This run uses the ASAP7 PDK with modified .lib files. The gates' delay, capacitance and power values were changed, so the results differ from those of the original ASAP7. The other PDK files (.lef, .gds, wire RC) are unchanged.

File: config.mk
export PLATFORM = asap7
export DESIGN_NAME = uart_cmd_responder
export DESIGN_NICKNAME = d
export VERILOG_FILES = /design/src/rtl/uart_cmd_responder.sv
export SDC_FILE = /design/constraint.sdc
export NUM_CORES = 1
export LEC_CHECK = 0
export ABC_AREA = 1
export BC_NLDM_LIB_FILES = /design/modified/asap7sc7p5t_AO_RVT_FF_nldm_211120.lib /design/modified/asap7sc7p5t_INVBUF_RVT_FF_nldm_220122.lib /design/modified/asap7sc7p5t_OA_RVT_FF_nldm_211120.lib /design/modified/asap7sc7p5t_SIMPLE_RVT_FF_nldm_211120.lib /design/modified/asap7sc7p5t_SEQ_RVT_FF_nldm_220123.lib
export BUFFER_PORTS_ARGS = -buffer_cell BUFx2_ASAP7_75t_R
export CAP_MARGIN = 20
export CORE_MARGIN = 1
export CORE_UTILIZATION = 50
export CORNER = BC
export CTS_CLUSTER_SIZE = 12
export DETAILED_ROUTE_END_ITERATION = 10
export PLACE_DENSITY = 0.75
export SYNTH_ARGS = -nofsm -noshare
export SYNTH_HDL_FRONTEND = slang
export SYNTH_SLANG_ARGS = --single-unit
File: constraint.sdc
# times in ps, capacitances in fF
create_clock -name clk_100MHz -period 350 [get_ports clk_100MHz]
set_input_delay 52.5 -clock clk_100MHz [delete_from_list [all_inputs] [get_ports clk_100MHz]]
set_output_delay 52.5 -clock clk_100MHz [all_outputs]
set_load 3 [all_outputs]
File: src/rtl/uart_cmd_responder.sv
// uart_cmd_responder: target end of the host-initiated serial command protocol.
// Parses SOM-framed commands from uart_rx bytes, updates the motor control
// registers, pulses encoder-zero and streams 5-byte encoder replies to uart_tx.
//
// Ports:
//   clk_100MHz, rst_n         clock, async active-low reset
//   i_rx_dv, i_rx_byte        received byte strobe and data
//   o_tx_dv, o_tx_byte        transmit byte strobe and data to uart_tx
//   i_tx_done                 uart_tx finished the current byte
//   i_enc_cnt_l, i_enc_cnt_r  encoder counts sampled for replies
//   o_setpt1, o_setpt2        left/right speed setpoints (0x80 = stop)
//   o_accel, o_tics_per_rev   acceleration and encoder resolution settings
//   o_zero_encoders           one-cycle encoder clear pulse
//   o_busy                    reply in progress
//   o_err                     one-cycle protocol error pulse
module uart_cmd_responder #(
    parameter logic [7:0]  SOM_BYTE     = 8'h55,
    parameter int unsigned TIMEOUT_CLKS = 1000000,
    parameter int unsigned CNT_W        = 24
) (
    input  logic             clk_100MHz,
    input  logic             rst_n,
    input  logic             i_rx_dv,
    input  logic [7:0]       i_rx_byte,
    output logic             o_tx_dv,
    output logic [7:0]       o_tx_byte,
    input  logic             i_tx_done,
    input  logic [CNT_W-1:0] i_enc_cnt_l,
    input  logic [CNT_W-1:0] i_enc_cnt_r,
    output logic [7:0]       o_setpt1,
    output logic [7:0]       o_setpt2,
    output logic [7:0]       o_accel,
    output logic [15:0]      o_tics_per_rev,
    output logic             o_zero_encoders,
    output logic             o_busy,
    output logic             o_err
);

    localparam int unsigned TMO_W = $clog2(TIMEOUT_CLKS + 1);

    localparam logic [2:0] S_IDLE    = 3'd0;
    localparam logic [2:0] S_CMD     = 3'd1;
    localparam logic [2:0] S_PAY1    = 3'd2;
    localparam logic [2:0] S_PAY2    = 3'd3;
    localparam logic [2:0] S_TX_SEND = 3'd4;
    localparam logic [2:0] S_TX_WAIT = 3'd5;

    logic [2:0]       state_q, state_d;
    logic [7:0]       cmd_q, cmd_d;
    logic [7:0]       hi_q, hi_d;
    logic [23:0]      snap_q, snap_d;
    logic [2:0]       idx_q, idx_d;
    logic [TMO_W-1:0] tmo_q, tmo_d;
    logic [7:0]       setpt1_q, setpt1_d, setpt2_q, setpt2_d, accel_q, accel_d;
    logic [15:0]      tics_q, tics_d;
    logic [7:0]       tx_byte_q, tx_byte_d;
    logic             zero_q, zero_d, err_q, err_d;
    logic             in_frame, timeout;

    // Frame timeout only runs while a command is partially received; any rx byte restarts it.
    assign in_frame = (state_q == S_CMD) || (state_q == S_PAY1) || (state_q == S_PAY2);
    assign timeout  = in_frame && !i_rx_dv && (tmo_q == TMO_W'(TIMEOUT_CLKS - 1));

    always_comb begin
        state_d   = state_q;
        cmd_d     = cmd_q;
        hi_d      = hi_q;
        snap_d    = snap_q;
        idx_d     = idx_q;
        setpt1_d  = setpt1_q;
        setpt2_d  = setpt2_q;
        accel_d   = accel_q;
        tics_d    = tics_q;
        tx_byte_d = tx_byte_q;
        zero_d    = 1'b0;
        err_d     = 1'b0;
        tmo_d     = (in_frame && !i_rx_dv) ? tmo_q + 1'b1 : '0;

        case (state_q)
            S_IDLE: begin
                if (i_rx_dv && i_rx_byte == SOM_BYTE) state_d = S_CMD;
            end
            S_CMD: begin
                if (timeout) begin
                    err_d   = 1'b1;
                    state_d = S_IDLE;
                end else if (i_rx_dv) begin
                    if (i_rx_byte == SOM_BYTE) begin
                        state_d = S_CMD;  // resync on repeated SOM
                    end else begin
                        case (i_rx_byte)
                            8'h11, 8'h21, 8'h22, 8'h23: begin
                                cmd_d   = i_rx_byte;
                                state_d = S_PAY1;
                            end
                            8'h24, 8'h25: begin
                                // Snapshot here so encoder motion during the reply is invisible.
                                snap_d    = (i_rx_byte == 8'h24) ? 24'(i_enc_cnt_l)
                                                                 : 24'(i_enc_cnt_r);
                                cmd_d     = i_rx_byte;
                                idx_d     = 3'd0;
                                tx_byte_d = SOM_BYTE;
                                state_d   = S_TX_SEND;
                            end
                            8'h26: begin
                                zero_d  = 1'b1;
                                state_d = S_IDLE;
                            end
                            default: begin
                                err_d   = 1'b1;
                                state_d = S_IDLE;
                            end
                        endcase
                    end
                end
            end
            S_PAY1: begin
                if (timeout) begin
                    err_d   = 1'b1;
                    state_d = S_IDLE;
                end else if (i_rx_dv) begin
                    state_d = S_IDLE;
                    case (cmd_q)
                        8'h11: begin
                            hi_d    = i_rx_byte;
                            state_d = S_PAY2;
                        end
                        8'h21:   setpt1_d = i_rx_byte;
                        8'h22:   setpt2_d = i_rx_byte;
                        default: accel_d  = i_rx_byte;
                    endcase
                end
            end
            S_PAY2: begin
                if (timeout) begin
                    err_d   = 1'b1;
                    state_d = S_IDLE;
                end else if (i_rx_dv) begin
                    tics_d  = {hi_q, i_rx_byte};
                    state_d = S_IDLE;
                end
            end
            S_TX_SEND: begin
                if (i_rx_dv) err_d = 1'b1;
                state_d = S_TX_WAIT;
            end
            S_TX_WAIT: begin
                if (i_rx_dv) err_d = 1'b1;
                if (i_tx_done) begin
                    if (idx_q == 3'd4) begin
                        state_d = S_IDLE;
                    end else begin
                        idx_d   = idx_q + 3'd1;
                        state_d = S_TX_SEND;
                        case (idx_q)
                            3'd0:    tx_byte_d = cmd_q;
                            3'd1:    tx_byte_d = snap_q[23:16];
                            3'd2:    tx_byte_d = snap_q[15:8];
                            default: tx_byte_d = snap_q[7:0];
                        endcase
                    end
                end
            end
            default: state_d = S_IDLE;
        endcase
    end

    always_ff @(posedge clk_100MHz or negedge rst_n) begin
        if (!rst_n) begin
            state_q   <= S_IDLE;
            cmd_q     <= '0;
            hi_q      <= '0;
            snap_q    <= '0;
            idx_q     <= '0;
            tmo_q     <= '0;
            setpt1_q  <= 8'h80;
            setpt2_q  <= 8'h80;
            accel_q   <= '0;
            tics_q    <= '0;
            tx_byte_q <= '0;
            zero_q    <= 1'b0;
            err_q     <= 1'b0;
        end else begin
            state_q   <= state_d;
            cmd_q     <= cmd_d;
            hi_q      <= hi_d;
            snap_q    <= snap_d;
            idx_q     <= idx_d;
            tmo_q     <= tmo_d;
            setpt1_q  <= setpt1_d;
            setpt2_q  <= setpt2_d;
            accel_q   <= accel_d;
            tics_q    <= tics_d;
            tx_byte_q <= tx_byte_d;
            zero_q    <= zero_d;
            err_q     <= err_d;
        end
    end

    assign o_tx_dv         = (state_q == S_TX_SEND);
    assign o_busy          = (state_q == S_TX_SEND) || (state_q == S_TX_WAIT);
    assign o_tx_byte       = tx_byte_q;
    assign o_setpt1        = setpt1_q;
    assign o_setpt2        = setpt2_q;
    assign o_accel         = accel_q;
    assign o_tics_per_rev  = tics_q;
    assign o_zero_encoders = zero_q;
    assign o_err           = err_q;

endmodule

File: asap7_excerpts/config.mk
# Excerpt of asap7/config.mk
# A value set with ?= is a default, which the design's own settings replace.
export DONT_USE_CELLS          = *x1p*_ASAP7* *xp*_ASAP7*
export DONT_USE_CELLS          += SDF* ICG*
export IO_PLACER_H             ?= M4
export IO_PLACER_V             ?= M5
export PLACE_DENSITY ?= 0.60
export MIN_ROUTING_LAYER       ?= M2
export MIN_CLK_ROUTING_LAYER   ?= M4
export MAX_ROUTING_LAYER       ?= M7
File: asap7_excerpts/tech.lef
# Excerpt of asap7/lef/asap7_tech_1x_201209.lef
LAYER M1
  TYPE ROUTING ;
  DIRECTION VERTICAL ;
  PITCH 0.036 ;
  WIDTH 0.018 ;
END M1
LAYER M2
  TYPE ROUTING ;
  DIRECTION HORIZONTAL ;
  WIDTH 0.018 ;
  PITCH 0.045 0.036 ;
END M2
LAYER M3
  TYPE ROUTING ;
  DIRECTION VERTICAL ;
  PITCH 0.036 ;
  WIDTH 0.018 ;
END M3
LAYER M4
  TYPE ROUTING ;
  DIRECTION HORIZONTAL ;
  PITCH 0.048 ;
  WIDTH 0.024 ;
END M4
LAYER M5
  TYPE ROUTING ;
  DIRECTION VERTICAL ;
  PITCH 0.048 ;
  WIDTH 0.024 ;
END M5
LAYER M6
  TYPE ROUTING ;
  DIRECTION HORIZONTAL ;
  PITCH 0.064 ;
  WIDTH 0.032 ;
END M6
LAYER M7
  TYPE ROUTING ;
  DIRECTION VERTICAL ;
  PITCH 0.064 ;
  WIDTH 0.032 ;
  TYPE ROUTING ;
  DIRECTION VERTICAL ;
END M7
# Excerpt of asap7/lef/asap7sc7p5t_28_R_1x_220121a.lef
SITE asap7sc7p5t
  CLASS CORE ;
  SIZE 0.054 BY 0.270 ;
END asap7sc7p5t
File: asap7_excerpts/setRC.tcl
# Excerpt of asap7/setRC.tcl
# Resistance in kohm and capacitance in fF, per um of wire. Final timing uses extracted values instead.
set_layer_rc -layer M2 -resistance 4.62311E-02 -capacitance 1.84542E-01
set_layer_rc -layer M3 -resistance 3.63251E-02 -capacitance 1.53955E-01
set_layer_rc -layer M4 -resistance 2.03083E-02 -capacitance 1.89434E-01
set_layer_rc -layer M5 -resistance 1.93005E-02 -capacitance 1.71593E-01
set_layer_rc -layer M6 -resistance 1.18619E-02 -capacitance 1.76146E-01
set_layer_rc -layer M7 -resistance 1.25311E-02 -capacitance 1.47030E-01
set_wire_rc -signal -resistance 3.23151E-02 -capacitance 1.73323E-01
set_wire_rc -clock -resistance 5.13971E-02 -capacitance 1.44549E-01
File: asap7_excerpts/modified/cells.lib
/* modified .lib: these are not the original PDK's values */
/* An excerpt, not the whole library; the values are the modified ones that the flow read. Cells:
   for some kinds of gate, the type with the most instances after synthesis of run 1. Some cells of
   the worst setup path after layout of run 1 are included. Delay tables are given for some arcs of
   that path, cut to the rows and columns near its slews and loads. Further tables are examples,
   with their first few index points only. Units and nominal conditions, the same in each file, are
   given once. Everything else is left out. */
/* /design/modified/asap7sc7p5t_AO_RVT_FF_nldm_211120.lib (modified) */
library (asap7sc7p5t_AO_RVT_FF_nldm_211120) {
  delay_model : table_lookup;
  capacitive_load_unit (1,ff);
  leakage_power_unit : "1pW";
  time_unit : "1ps";
  voltage_unit : "1V";
  nom_voltage : 0.77;
  lu_table_template (delay_template_7x7_x1) {
    variable_1 : input_net_transition;
    variable_2 : total_output_net_capacitance;
  }
  cell (AO21x1_ASAP7_75t_R) {
    area : 0.08748;
    leakage_power () {
      value : 116.461;
    }
    pin (Y) {
      direction : output;
      function : "(A1 * A2) + (B)";
      timing () {
        related_pin : "A2";
        timing_sense : positive_unate;
        timing_type : combinational;
        cell_fall (delay_template_7x7_x1) {
          index_1 ("80, 160");
          index_2 ("0.72, 1.44, 2.88");
          values ( \
            "38.1699, 41.5688, 47.2756", \
            "49.2146, 52.9538, 58.9497" \
          );
        }
      }
    }
    pin (A1) {
      direction : input;
      capacitance : 0.731609;
    }
    pin (A2) {
      direction : input;
      capacitance : 0.748324;
    }
    pin (B) {
      direction : input;
      capacitance : 0.748666;
    }
  }
}
/* /design/modified/asap7sc7p5t_INVBUF_RVT_FF_nldm_220122.lib (modified) */
library (asap7sc7p5t_INVBUF_RVT_FF_nldm_211120) {
  lu_table_template (delay_template_7x7_x1) {
    variable_1 : input_net_transition;
    variable_2 : total_output_net_capacitance;
  }
  cell (BUFx2_ASAP7_75t_R) {
    area : 0.0729;
    leakage_power () {
      value : 125.249;
    }
    pin (Y) {
      direction : output;
      function : "A";
      timing () {
        related_pin : "A";
        timing_sense : positive_unate;
        timing_type : combinational;
        cell_rise (delay_template_7x7_x1) {
          index_1 ("5, 10, 20");
          index_2 ("1.44, 2.88, 5.76");
          values ( \
            "14.373, 16.9633, 21.5565", \
            "16.1, 18.6837, 23.2798", \
            "19.1606, 21.7282, 26.3126" \
          );
        }
      }
    }
    pin (A) {
      direction : input;
      capacitance : 0.698221;
    }
  }
  cell (INVx1_ASAP7_75t_R) {
    area : 0.04374;
    leakage_power () {
      value : 33.2685;
    }
    pin (Y) {
      direction : output;
      function : "!A";
    }
    pin (A) {
      direction : input;
      capacitance : 0.881994;
    }
  }
  cell (INVx2_ASAP7_75t_R) {
    area : 0.05832;
    pin (Y) {
      direction : output;
      function : "!A";
      timing () {
        related_pin : "A";
        timing_sense : negative_unate;
        timing_type : combinational;
        cell_rise (delay_template_7x7_x1) {
          index_1 ("10, 20, 40");
          index_2 ("5.76, 11.52");
          values ( \
            "12.8236, 20.7625", \
            "16.4725, 24.4077", \
            "22.0065, 31.5571" \
          );
        }
      }
    }
    pin (A) {
      direction : input;
      capacitance : 1.70338;
    }
  }
}
/* /design/modified/asap7sc7p5t_OA_RVT_FF_nldm_211120.lib (modified) */
library (asap7sc7p5t_OA_RVT_FF_nldm_211120) {
  lu_table_template (delay_template_7x7_x1) {
    variable_1 : input_net_transition;
    variable_2 : total_output_net_capacitance;
  }
  power_lut_template (power_template_7x7_x1) {
    variable_1 : input_transition_time;
    variable_2 : total_output_net_capacitance;
  }
  cell (OAI21x1_ASAP7_75t_R) {
    area : 0.11664;
    leakage_power () {
      value : 140.109;
    }
    pin (Y) {
      direction : output;
      function : "(!A1 * !A2) + (!B)";
      timing () {
        related_pin : "A1";
        timing_sense : negative_unate;
        timing_type : combinational;
        cell_rise (delay_template_7x7_x1) {
          index_1 ("5, 10");
          index_2 ("0.72, 1.44, 2.88");
          values ( \
            "7.31914, 9.15844, 12.7171", \
            "8.76434, 10.5748, 14.1444" \
          );
        }
      }
      internal_power () {
        related_pin : "B";
        when : "(!A1 * A2)";
        rise_power (power_template_7x7_x1) {
          index_1 ("5, 10, 20");
          index_2 ("0.72, 1.44, 2.88");
          values ( \
            "0.632147, 0.64437, 0.66137", \
            "0.617502, 0.624878, 0.640463", \
            "0.617677, 0.623275, 0.629107" \
          );
        }
      }
    }
    pin (A1) {
      direction : input;
      capacitance : 1.11529;
    }
    pin (A2) {
      direction : input;
      capacitance : 0.971028;
    }
    pin (B) {
      direction : input;
      capacitance : 1.241;
    }
  }
}
/* /design/modified/asap7sc7p5t_SIMPLE_RVT_FF_nldm_211120.lib (modified) */
library (asap7sc7p5t_SIMPLE_RVT_FF_nldm_250407) {
  lu_table_template (delay_template_7x7) {
    variable_1 : input_net_transition;
    variable_2 : total_output_net_capacitance;
  }
  power_lut_template (power_template_7x7) {
    variable_1 : input_transition_time;
    variable_2 : total_output_net_capacitance;
  }
  cell (AND2x2_ASAP7_75t_R) {
    area : 0.08748;
    cell_leakage_power : 125.204;
    leakage_power () {
      value : 125.204;
    }
    pin (Y) {
      direction : output;
      function : "(A * B)";
    }
    pin (A) {
      direction : input;
      capacitance : 0.599459;
    }
    pin (B) {
      direction : input;
      capacitance : 0.611632;
    }
  }
  cell (AND4x1_ASAP7_75t_R) {
    area : 0.10206;
    pin (Y) {
      direction : output;
      function : "(A * B * C * D)";
      timing () {
        related_pin : "B";
        timing_sense : positive_unate;
        timing_type : combinational;
        cell_rise (delay_template_7x7) {
          index_1 ("20, 40, 80");
          index_2 ("5.76, 11.52, 23.04, 46.08");
          values ( \
            "41.6786, 58.1571, 90.3133, 154.339", \
            "45.3412, 61.8802, 94.0689, 158.053", \
            "50.3851, 67.1397, 99.4977, 163.516" \
          );
        }
      }
    }
    pin (A) {
      direction : input;
      capacitance : 0.697045;
    }
    pin (B) {
      direction : input;
      capacitance : 0.650691;
    }
    pin (C) {
      direction : input;
      capacitance : 0.648838;
    }
    pin (D) {
      direction : input;
      capacitance : 0.667859;
    }
  }
  cell (NAND2x1_ASAP7_75t_R) {
    area : 0.08748;
    cell_leakage_power : 106.613;
    leakage_power () {
      value : 106.613;
    }
    pin (Y) {
      direction : output;
      function : "(!A) + (!B)";
      timing () {
        related_pin : "A";
        timing_sense : negative_unate;
        timing_type : combinational;
        cell_rise (delay_template_7x7) {
          index_1 ("5, 10");
          index_2 ("0.72, 1.44");
          values ( \
            "7.75494, 9.7572", \
            "9.39398, 11.4082" \
          );
        }
      }
      internal_power () {
        related_pin : "B";
        rise_power (power_template_7x7) {
          index_1 ("5, 10");
          index_2 ("0.72, 1.44, 2.88");
          values ( \
            "0.365179, 0.399258, 0.430441", \
            "0.333065, 0.362632, 0.397024" \
          );
        }
      }
    }
    pin (A) {
      direction : input;
      capacitance : 1.44583;
    }
    pin (B) {
      direction : input;
      capacitance : 1.44794;
    }
  }
  cell (NOR2x1_ASAP7_75t_R) {
    area : 0.08748;
    cell_leakage_power : 39.9094;
    leakage_power () {
      value : 39.9094;
    }
    pin (Y) {
      direction : output;
      function : "(!A * !B)";
      timing () {
        related_pin : "A";
        timing_sense : negative_unate;
        timing_type : combinational;
        cell_rise (delay_template_7x7) {
          index_1 ("5, 10");
          index_2 ("0.72, 1.44");
          values ( \
            "7.82545, 10.0042", \
            "9.23107, 11.4793" \
          );
        }
      }
    }
    pin (A) {
      direction : input;
      capacitance : 1.05676;
    }
    pin (B) {
      direction : input;
      capacitance : 1.07106;
    }
  }
  cell (OR2x2_ASAP7_75t_R) {
    area : 0.08748;
    cell_leakage_power : 163.402;
    leakage_power () {
      value : 163.402;
    }
    pin (Y) {
      direction : output;
      function : "(A) + (B)";
      timing () {
        related_pin : "A";
        timing_sense : positive_unate;
        timing_type : combinational;
        cell_rise (delay_template_7x7) {
          index_1 ("5, 10, 20");
          index_2 ("1.44, 2.88, 5.76");
          values ( \
            "20.4257, 23.7938, 29.7313", \
            "22.6575, 26.0168, 31.9654", \
            "26.8638, 30.2231, 36.1558" \
          );
        }
      }
    }
    pin (A) {
      direction : input;
      capacitance : 0.775061;
    }
    pin (B) {
      direction : input;
      capacitance : 0.772257;
    }
  }
  cell (TIEHIx1_ASAP7_75t_R) {
    area : 0.04374;
    cell_leakage_power : 1.26268;
    leakage_power () {
      value : 1.26268;
    }
    pin (H) {
      direction : output;
      function : "1";
    }
  }
  cell (XNOR2x2_ASAP7_75t_R) {
    area : 0.16038;
    cell_leakage_power : 208.393;
    leakage_power () {
      value : 208.393;
    }
    pin (Y) {
      direction : output;
      function : "(A * B) + (!A * !B)";
      timing () {
        related_pin : "A";
        timing_sense : non_unate;
        timing_type : combinational;
        cell_rise (delay_template_7x7) {
          index_1 ("5, 10, 20");
          index_2 ("1.44, 2.88");
          values ( \
            "17.8324, 19.7823", \
            "18.826, 20.7806", \
            "20.5651, 22.5172" \
          );
        }
      }
    }
    pin (A) {
      direction : input;
      capacitance : 1.34198;
    }
    pin (B) {
      direction : input;
      capacitance : 1.25778;
    }
  }
}
/* /design/modified/asap7sc7p5t_SEQ_RVT_FF_nldm_220123.lib (modified) */
library (asap7sc7p5t_SEQ_RVT_FF_nldm_220123) {
  lu_table_template (delay_template_7x7) {
    variable_1 : input_net_transition;
    variable_2 : total_output_net_capacitance;
  }
  power_lut_template (passive_power_template_7x1) {
    variable_1 : input_transition_time;
  }
  cell (DFFASRHQNx1_ASAP7_75t_R) {
    area : 0.37908;
    leakage_power () {
      value : 158.257;
    }
    pin (QN) {
      direction : output;
      function : "IQN";
      timing () {
        related_pin : "CLK";
        timing_sense : non_unate;
        timing_type : rising_edge;
        cell_fall (delay_template_7x7) {
          index_1 ("5, 10, 20");
          index_2 ("1.44, 2.88, 5.76, 11.52");
          values ( \
            "32.757, 37.8728, 45.6758, 58.2598", \
            "34.0021, 39.1185, 46.9192, 59.5027", \
            "36.2669, 41.3903, 49.1913, 61.7726" \
          );
        }
      }
    }
    pin (CLK) {
      direction : input;
      capacitance : 0.452837;
      internal_power () {
        when : "(!D * !RESETN * !SETN * !QN)";
        rise_power (passive_power_template_7x1) {
          index_1 ("5, 10, 20");
          values ( \
            "0.377985, 0.372516, 0.367218" \
          );
        }
      }
    }
    pin (D) {
      direction : input;
      capacitance : 0.561086;
    }
    pin (RESETN) {
      direction : input;
      capacitance : 0.722618;
    }
    pin (SETN) {
      direction : input;
      capacitance : 1.04801;
    }
    ff (IQN,IQNN) {
      clear : "!SETN";
      clocked_on : "CLK";
      next_state : "!D";
      preset : "!RESETN";
    }
  }
}
# results with the modified .lib
; Word level (Yosys, flattened, before mapping)
; Cells that the tools add are included.
[totals]
latchBits = 0
mem_bits_ro = 0
n_memories = 0
word_cells = 116
output_inout_bits = 52
mem_bits_rw = 0
in_bits = 60
register_bits = 116
[op_classes]
n_bitwise = 3
reduce_logical = 26
shift = 0
muxes = 42
addsub = 2
n_eq_ne = 30
multipliers = 0
order_cmp = 0
n_div = 0
[ops]
columns = op, n
row1 = == test 8 x 6 -> 1 bit (second input constant), 8
row2 = two-way mux 3 bit, 16
row3 = two-way mux 8 bit, 6
row4 = two-way mux 24 bit, 1
row5 = case mux 8 bit (3 select lines), 1
row6 = adder 20 x 1 -> 20 bit (second input constant), 1
row7 = == test 20 bit (second input constant), 1
row8 = two-way mux 20 bit, 1
row9 = case mux 3 bit (6 select lines), 1
row10 = == test 8 x 5 -> 1 bit (second input constant), 2
row11 = case mux 8 bit (2 select lines), 1
row12 = AND reduction 4 bit, 4
row13 = AND reduction 5 bit, 3
row14 = inequality test 2 bit (second input constant), 6
row15 = case mux 3 bit (2 select lines), 2
row16 = two-way mux 1 bit, 11
row17 = == test 3 x 2 -> 1 bit (second input constant), 3
row18 = == test 3 bit (second input constant), 3
row19 = inequality test 3 bit (second input constant), 3
row20 = == test 8 x 7 -> 1 bit (second input constant), 1
row21 = AND reduction 7 bit, 1
row22 = OR reduction 7 bit, 1
row23 = == test 3 x 1 -> 1 bit (second input constant), 2
row24 = logical NOT 3 bit, 2
row25 = 14 further kinds, 22

; Depth between registers and ports, before layout
; Gate-level depths: netlist of run 1.
[depth]
ltp_word = 7
depth_mapped = 11
depth_no_buf = 10

; Worst setup path after synthesis of run 1
; Ideal clock, no wire load.
[synth_path]
kind = input to register
from = input port i_rx_byte[1]
to = register cmd_q[3]
setup_time_ps = 11.9
arrival_time_ps = 208.1
setup_slack_ps = 130.0
required_time_ps = 338.1
path_buffers = 1
path_stages = 9
path_cell_list = BUFx4f > INVx2 > NAND2x1 > NOR2x1 > NAND2x1 > NAND2x2 > INVx2 > NAND2x1 > AND2x2
[synth_between]
elab_chain_cells = 3
word_cells_on_any_way = 10
classes_between = eq/ne: 7 / bitwise: 1 / reduce/logical: 2
[synth_rtl]
columns = item, line
row1 = "start, declared", 24  ; input logic [7:0] i_rx_byte,
row2 = "== test 8 x 6 -> 1 bit, or another cell as far along", 91  ; case (i_rx_byte)
row3 = OR reduction 6 bit (no source line) / NOT 1 bit (equally long branches), n/a
row4 = AND reduction 5 bit (no source line) (*), n/a
row5 = "end signal, assigned", 185  ; cmd_q <= cmd_d;
row6 = "end, declared", 49  ; logic [7:0] cmd_q, cmd_d;
; Every way passes the cells marked *; elsewhere a longest branch is shown, timed or not.
; A chain may end at the register's enable or synchronous reset.

; Final worst setup path of run 1
[layout_path]
from = register state_q[0]
to = register tics_q[8] (netlist: o_tics_per_rev[8])
[layout_between]
elab_chain_cells = 7
word_cells_on_any_way = 9
classes_between = eq/ne: 3 / bitwise: 1 / reduce/logical: 5
[layout_rtl]
columns = item, line
row1 = "start, declared", 48  ; logic [2:0] state_q, state_d;
row2 = "start signal, assigned", 184  ; state_q <= state_d;
row3 = == test 3 x 1 -> 1 bit / == test 3 x 2 -> 1 bit (equally long branches), 61  ; assign in_frame = (state_q == S_CMD) || (state_q == S_PAY1) || (state_q == S_PAY2);
row4 = logical OR 1 bit (2 in series), 61
row5 = logical AND 1 bit (2 in series), 62  ; assign timeout = in_frame && !i_rx_dv && (tmo_q == TMO_W'(TIMEOUT_CLKS - 1));
row6 = NOT 1 bit (no source line), n/a
row7 = AND reduction 3 bit (no source line) (*), n/a
row8 = "end signal, assigned", 193  ; tics_q <= tics_d;
row9 = "end, declared", 55  ; logic [15:0] tics_q, tics_d;
; Marked as above.

; Cells and area after synthesis of run 1, for the excerpt's cell types
[synth_cells_by_type]
columns = cell_type, n, area_um2
row1 = INVx1, 156, 6.823
row2 = OAI21x1, 153, 17.846
row3 = DFFASRHQNx1, 116, 43.973
row4 = NAND2x1, 88, 7.698
row5 = AND2x2, 30, 2.624
row6 = NOR2x1, 25, 2.187
row7 = AO21x1, 21, 1.837
row8 = BUFx2, 15, 1.094
row9 = INVx2, 14, 0.816
row10 = AND4x1, 7, 0.714
row11 = OR2x2, 3, 0.262
row12 = XNOR2x2, 1, 0.160
row13 = TIEHIx1, 1, 0.044
row14 = other types (19), 113, 13.355
row15 = all cells, 743, 99.436

; Worst setup path after layout of run 1, arc by arc
; Extracted parasitics: loads include the wires, and delays are computed at the effective capacitance, not at the whole load.
[layout_path_start]
kind = register to register
launch_clock_arrival_ps = 72.2
[layout_arcs]
columns = cell_type, arc, edges, input_wire_delay_ps, input_slew_ps, fanout, load_cap_fF, cell_delay_ps, t_out_ps
row1 = DFFASRHQNx1, CLK to QN, rise to fall, 0.0, 11.7, 4, 4.83, 44.5, 116.6
row2 = INVx2, A to Y, fall to rise, 0.4, 31.3, 6, 6.86, 20.9, 138.0
row3 = AND4x1, B to Y, rise to rise, 0.8, 29.0, 17, 14.69, 66.1, 204.9
row4 = INVx1, A to Y, rise to fall, 2.0, 103.6, 16, 16.02, 69.6, 276.5
row5 = AO21x1, A2 to Y, fall to fall, 6.8, 108.9, 1, 0.60, 41.6, 324.9
[layout_capture]
arrival_time_ps = 324.9
required_time_ps = 416.9
setup_slack_ps = 91.9

# results with the modified .lib
==> impl_metrics.toml, run 1 <==
[yosys]
largest_family_of_logic_cells_by_synthesized_area = "compound AO/OA/AOI/OAI gates"
syn-mean-instance-area_sq_um = 0.134
synth_largest_type_area_fraction = 0.442
synth-xor-area-share = 0.00323
simple_gate_share_of_the_synthesized_area = 0.202
synth-seq-cells = 116
yosysWarnings = 1
syn-instance-count = 743
synth.yosys.seq_area_share = 0.442
synth_area_sq_um = 99.4
postSynth.asyncResetShare = 1.00
synthAdderAreaFrac = 0
postSynth.topFlopCell = "DFFASRHQNx1_ASAP7_75t_R"
synthDistinctLibCells = 32
synth.area.top_cells = "DFFASRHQNx1_ASAP7_75t_R, OAI21x1_ASAP7_75t_R, NAND2x1_ASAP7_75t_R"
synth_compound_gate_area_share = 0.244
synth.largest_area_cell = "DFFASRHQNx1_ASAP7_75t_R"

[setup_path]
critical_path_peak_fanout = 17
setup.worst_path.end_class = "flop"
cp.required_ps = 417
critPathCapture = "o_tics_per_rev[8]$_DFFE_PN0P_"
timing.critical_path.arrival_ps = 325
worst_setup_path_start_kind = "flop"
r2r-end = "o_tics_per_rev[8]$_DFFE_PN0P_"
r2r_setup_slk_ps = 92
worstRegToRegCells = 4
path_class = "flop to flop"
critPathLaunch = "state_q[0]$_DFFE_PN0P_"
r2r-start = "state_q[0]$_DFFE_PN0P_"

[clock_tree]
clockBufferDepth = 2
numCtsBuffers = 17
insertion_delay_ps = 74
cts.root.buffer_cell = "BUFx4_ASAP7_75t_R"
clock-sinks = 116
post_cts_resize_count = 0
post_cts_clock_slew_at_the_launch_and_capture_registers_of_the_worst_setup_and_hold_paths_ps = 12
cts_max_level = 4
tritoncts = "built"

[global_route]
grt-ovfl-total = 0
grtUsageTotal = 0.0915
grt_max_degree = 57
via_count_of_the_first_global_routing_pass = 6559
first_pass_grt_wire_length_um = 3120

[power_and_ir_drop]
power_mw = 1.23
leakagePower_nw = 77.7
total_power_density_per_cell_area_nw_per_um2 = 10200
peakVddDrop_v = 0.00421

[finish]
layout_common_cells = "INVx1_ASAP7_75t_R, OAI21x1_ASAP7_75t_R, BUFx2_ASAP7_75t_R"
design_area_sq_um = 121
utilization = 0.623
layout.cells.non_filler = 1117
drive_above_1_share = 0.275
layout.nets = 1064
antenna_cells_inserted = 0
area_growth_syn_to_layout_pct = 21.2
final.fill_count = 1031
layout_commonest_cell = "INVx1_ASAP7_75t_R"

[drt]
num_vias = 6985
viasPerCell = 6.25
detail_route.drc_violations = 0
wl_um = 1880
drt-wirelength-per-cell_um = 1.68
drt_iter0_drc = 145
dr.pass1.iters = 4
drtAntennaViolNets = 0

[placement]
globalplace.congestion = 0.556
placed_area_sq_um = 113
post-place-cells = 1049
port_buffers = 111
half_perimeter_wire_length_after_detailed_placement_um = 1390
preCtsSetupSlack_ps = 87.2

[sta]
fmax_ghz = 3.88
whs_ps = 1.28
timing.clock.skew_ps = 4.81
unrepaired_setup_endpoints_after_global_routing = "false"
layout_worst_path_cycle_share = 0.737
setup_violations = 0
timing.final.ws_setup_ps = 91.9
timing.max_slew.rel_slack = 0.585
number_of_hold_slack_violations_in_the_final_timing_report = 0
tightestPinTransition_ps = 133
tns_ps = 0
post-route-min-period_ps = 258
final-max-slew-violation-count = 0

[flow_run]
maxCapViolCount = 0

[run_status]
outcome = "complete, no violations"

[floorplan]
die_w_um = 16.1
floorplan.initialDensity = 0.514
i_o_pin_cnt = 112
die_height_um = 16.1
fp.coreArea_sq_um = 193
die_area_sq_um = 259
placementRows = 51

[worst_hold_path]
timing.hold.worst.class = "input pin to flop"
routing by layer:
| layer | global-route usage | routed length, um | part of all wire |
|---|---|---|---|
| M7 | 0 | 0 | 0 |
| M6 | 0 | 0 | 0 |
| M5 | 0.0289 | 73 | 0.039 |
| M4 | 0.0288 | 183 | 0.097 |
| M3 | 0.173 | 916 | 0.49 |
| M2 | 0.221 | 707 | 0.38 |
cell usage after synthesis (3+ instances only):
library cell             count
NOR2x2_ASAP7_75t_R           9
BUFx4f_ASAP7_75t_R           5
INVx1_ASAP7_75t_R          156
DFFASRHQNx1_ASAP7_75t_R    116
NAND3x2_ASAP7_75t_R          3
OA21x2_ASAP7_75t_R          25
AND4x1_ASAP7_75t_R           7
NOR2x1_ASAP7_75t_R          25
OAI21x1_ASAP7_75t_R        153
AND2x2_ASAP7_75t_R          30
AO21x1_ASAP7_75t_R          21
NAND2x2_ASAP7_75t_R          4
INVx3_ASAP7_75t_R            3
INVx2_ASAP7_75t_R           14
AND3x1_ASAP7_75t_R          27
NAND2x1_ASAP7_75t_R         88
OAI22x1_ASAP7_75t_R          3
AO22x1_ASAP7_75t_R          11
BUFx6f_ASAP7_75t_R           5
BUFx3_ASAP7_75t_R            4
BUFx2_ASAP7_75t_R           15
OR2x2_ASAP7_75t_R            3
NAND3x1_ASAP7_75t_R          4
worst min path at each step:
stage | cells past startpoint | to | slack, ps | start
5_1_grt | 2 | o_setpt1[2]$_DFFE_PN0P_ | 0.05 | i_rx_byte[2]
3_5_place_dp | 1 | o_tx_byte[0]$_DFFE_PN0P_ | 32 | o_tx_byte[0]$_DFFE_PN0P_
2_1_floorplan | 1 | o_tx_byte[0]$_DFFE_PN0P_ | 31 | o_tx_byte[0]$_DFFE_PN0P_
4_1_cts | 5 | snap_q[11]$_DFFE_PN0P_ | 0.05 | i_enc_cnt_r[11]
6_report | 5 | snap_q[10]$_DFFE_PN0P_ | 1 | i_enc_cnt_r[10]
3_3_place_gp | 1 | o_tx_byte[4]$_DFFE_PN0P_ | 32 | o_tx_byte[4]$_DFFE_PN0P_
logic make-up (layout without fill, tap and decap cells):
logic type,Yosys count,count (layout)
AO/OA/AOI/OAI,214,214
XOR/XNOR,2,2
buffers and inverters,204,361
AND/OR/NAND/NOR,206,206
other,1,116
flip-flops,116,116
power by group:
group,switching (mW),internal [mW],total (mW)
Sequential,0.0287,0.423,0.452
Combinational,0.187,0.120,0.307
Clock,0.207,0.265,0.472
area by class of cell:
| type | instances | area [sq um] | share of cell area |
|---|---|---|---|
| inverters | 175 | 8.03 | 0.0667 |
| tie cells | 116 | 5.07 | 0.0421 |
| flip-flops and latches | 116 | 44.0 | 0.365 |
| clock inverters | 10 | 0.569 | 0.00472 |
| clock buffers | 20 | 3.72 | 0.0309 |
| multi-input cells | 422 | 44.6 | 0.370 |
| repair buffers | 156 | 11.5 | 0.0957 |
| well taps | 102 | 2.97 | 0.0247 |
state kept, by name, summed over array words and instances (netlist names), 3 cells and up:
signal          cells
o_setpt1            8
o_accel             8
o_setpt2            8
state_q             3
snap_q             24
cmd_q               8
o_tics_per_rev     16
tmo_q              20
idx_q               3
hi_q                8
o_tx_byte           8
timing repair:
| item | in CTS | in global routing |
|---|---|---|
| setup buffers | 0 | 0 |
| endpoints found under the hold margin | 24 | 11 |
| hold buffers | 29 | 9 |
worst max-delay path, stage by stage, from the launching register on:
cell                     delay [ps]
DFFASRHQNx1_ASAP7_75t_R          44
INVx2_ASAP7_75t_R                21
AND4x1_ASAP7_75t_R               66
INVx1_ASAP7_75t_R                70
AO21x1_ASAP7_75t_R               42
(Power assumes the default switching activity.)
==> run 2: changes to the inputs <==
ABC_AREA = 0   (was 1)
clock period = 240 ps   (was 350 ps; I/O delays follow)
# results with the modified .lib
==> impl_metrics.toml, run 2 <==
[setup_path]
cp.required_ps = 301
critical_path_peak_fanout = 8
setup.worst_path.end_class = "flop"
worst_setup_path_start_kind = "flop"
r2r_setup_slk_ps = -19
timing.critical_path.arrival_ps = 320
path_class = "flop to flop"

[placement]
half_perimeter_wire_length_after_detailed_placement_um = 1510
globalplace.congestion = 0.582
port_buffers = 111

[drt]
length_of_routed_m4_wiring_um = 206
drt-wirelength-per-cell_um = 1.90
drt_iter0_drc = 268
num_vias = 7290
wl_um = 2030
detail_route.drc_violations = 0
drtAntennaViolNets = 0
m3_length_um = 1060
detail_route.wirelength.m2_um = 691
dr.pass1.iters = 4
viasPerCell = 6.84

[power_and_ir_drop]
peakVddDrop_v = 0.00553
power_mw = 2.26
total_power_density_per_cell_area_nw_per_um2 = 19200
leakagePower_nw = 87.8

[yosys]
synth_area_sq_um = 91.8
syn-mean-instance-area_sq_um = 0.138
count_leader_synth = "DFFASRHQNx1_ASAP7_75t_R"
synth.largest_area_cell = "DFFASRHQNx1_ASAP7_75t_R"
synth_commonest_cells = "DFFASRHQNx1_ASAP7_75t_R, INVx1_ASAP7_75t_R, OA21x2_ASAP7_75t_R"
postSynth.topFlopCell = "DFFASRHQNx1_ASAP7_75t_R"
yosysWarnings = 1
postSynth.asyncResetShare = 1.00
synth-seq-cells = 116
synth_largest_type_area_fraction = 0.479
synth.area.top_cells = "DFFASRHQNx1_ASAP7_75t_R, OA21x2_ASAP7_75t_R, AO21x1_ASAP7_75t_R"
synth.yosys.seq_area_share = 0.479
syn-instance-count = 663
synthDistinctLibCells = 35

[flow_run]
maxCapViolCount = 0

[sta]
timing.final.ws_setup_ps = -19.2
layout_worst_path_cycle_share = 1.08
unrepaired_setup_endpoints_after_global_routing = "true"
tns_ps = -141
post-route-min-period_ps = 259
final-max-slew-violation-count = 0
tightestPinTransition_ps = 98.5
setup_violations = 11
timing.clock.skew_ps = 4.09
number_of_hold_slack_violations_in_the_final_timing_report = 0
timing.max_slew.rel_slack = 0.692
fmax_ghz = 3.86

[global_route]
first_pass_grt_wire_length_um = 3260
via_count_of_the_first_global_routing_pass = 6766
grtUsageTotal = 0.103
grt-ovfl-total = 0
grt_max_degree = 77

[finish]
largest_register = "snap_q"
layout.nets = 1015
multi_input_gate_area_in_the_final_layout_sq_um = 40.7
layout.area.seq_sq_um = 44.0
layout_common_cells = "BUFx2_ASAP7_75t_R, DFFASRHQNx1_ASAP7_75t_R, TIEHIx1_ASAP7_75t_R"
layout_commonest_cell = "BUFx2_ASAP7_75t_R"
final.fill_count = 891
area_growth_syn_to_layout_pct = 28.2
utilization = 0.659
drive_above_1_share = 0.395
largest_register_ffs = 24
antenna_cells_inserted = 0

[floorplan]
die_area_sq_um = 242
placementRows = 49
die_w_um = 15.6
floorplan.initialDensity = 0.514
fp.coreArea_sq_um = 179
die_height_um = 15.6
i_o_pin_cnt = 112

[clock_tree]
cts_max_level = 4
clockBufferDepth = 2
numCtsBuffers = 17
tritoncts = "built"
post_cts_clock_slew_at_the_launch_and_capture_registers_of_the_worst_setup_and_hold_paths_ps = 13
cts.root.buffer_cell = "BUFx4_ASAP7_75t_R"
insertion_delay_ps = 75
clock-sinks = 116

[worst_hold_path]
timing.hold.worst.class = "input pin to flop"

[run_status]
violations = "setup timing"
outcome = "complete, but fails checks"
run 2: cell types whose count changed in the layout (fill, tap and decap cells not counted), moves of 11 or more:
| cell | before | now |
|---|---|---|
| OA211x2_ASAP7_75t_R | 0 | 14 |
| OR3x1_ASAP7_75t_R | 2 | 51 |
| AO21x1_ASAP7_75t_R | 21 | 59 |
| INVx1_ASAP7_75t_R | 160 | 96 |
| NAND2x1_ASAP7_75t_R | 88 | 48 |
| OAI21x1_ASAP7_75t_R | 153 | 5 |
| OA21x2_ASAP7_75t_R | 25 | 83 |
| BUFx3_ASAP7_75t_R | 6 | 46 |
| AO22x1_ASAP7_75t_R | 11 | 0 |
run 2: cell families (layout without fill, tap and decap cells):
| family | Yosys count | count (layout) | synth area share |
|---|---|---|---|
| other | 1 | 116 | 0.000476 |
| AND/OR/NAND/NOR | 216 | 216 | 0.217 |
| buffers and inverters | 139 | 329 | 0.0808 |
| flip-flops | 116 | 116 | 0.479 |
| XOR/XNOR | 6 | 6 | 0.0105 |
| AO/OA/AOI/OAI | 185 | 185 | 0.213 |
run 2: through the flow:
| stage | cell area (sq um) | hold slack, ps | cells | setup WS (ps) |
|---|---|---|---|---|
| 2_1_floorplan | 98.1 | 15.1 | 778 | -35.1 |
| 3_3_place_gp | 111 | 32.7 | 999 | -21.8 |
| 3_5_place_dp | 111 | 33.2 | 999 | -22.8 |
| 4_1_cts | 118 | 0.956 | 1064 | -18.2 |
| 5_1_grt | 118 | 0.892 | 1066 | -23.0 |
| 6_report | 118 | 3.96 | 1066 | -19.2 |
run 2: layer usage:
metal | global-route usage | share of wire | vias up
M3 | 0.218 | 0.52 | 504
M7 | 0 | 0 | -
M6 | 0 | 0 | 0
M2 | 0.218 | 0.34 | 3977
M4 | 0.0328 | 0.10 | 86
M1 | - | - | 2723
M5 | 0.0324 | 0.035 | 0
run 2: critical path, stage by stage, from the launching register on:
cell and delay [ps]:
DFFASRHQNx1_ASAP7_75t_R 36, OR5x2_ASAP7_75t_R 67, OR4x1_ASAP7_75t_R 47, BUFx6f_ASAP7_75t_R 22, OR3x1_ASAP7_75t_R 34, XOR2x2_ASAP7_75t_R 23, AND2x2_ASAP7_75t_R 14
run 2: area by class of cell:
type / count / share of cell area
sequential: 116 / 0.373
multi-input combinational: 407 / 0.345
timing repair buffer: 200 / 0.140
tie: 116 / 0.0431
inverter: 97 / 0.0364
clock buffer: 20 / 0.0312
tap: 98 / 0.0243
clock inverter: 12 / 0.00644
run 2: final timing paths:
path / start / depth (start not counted) / to
hold / removal: i_rx_byte[2] / 4 / cmd_q[2]$_DFFE_PN0P_
setup / recovery: tmo_q[0]$_DFF_PN0_ / 6 / tmo_q[19]$_DFF_PN0_
hold reg to reg: o_tx_byte[7]$_DFFE_PN0P_ / 1 / o_tx_byte[7]$_DFFE_PN0P_
min in group asynchronous: rst_n / 3 / o_tics_per_rev[1]$_DFFE_PN0P_
max in group asynchronous: rst_n / 4 / snap_q[13]$_DFFE_PN0P_
setup reg to reg: tmo_q[0]$_DFF_PN0_ / 6 / tmo_q[19]$_DFF_PN0_
run 2: repair_timing:
item,in CTS,in global routing
pin swaps,8,5
setup buffers,4,1
gates resized for setup,0,2
hold endpoints to repair,50,1
hold buffers,29,1
endpoints found under the setup margin,10,12
run 2: where the power goes:
group	switching (mW)	total, mW	internal [mW]
combinational	0.321	0.704	0.382
clock	0.320	0.709	0.389
sequential	0.0861	0.847	0.761
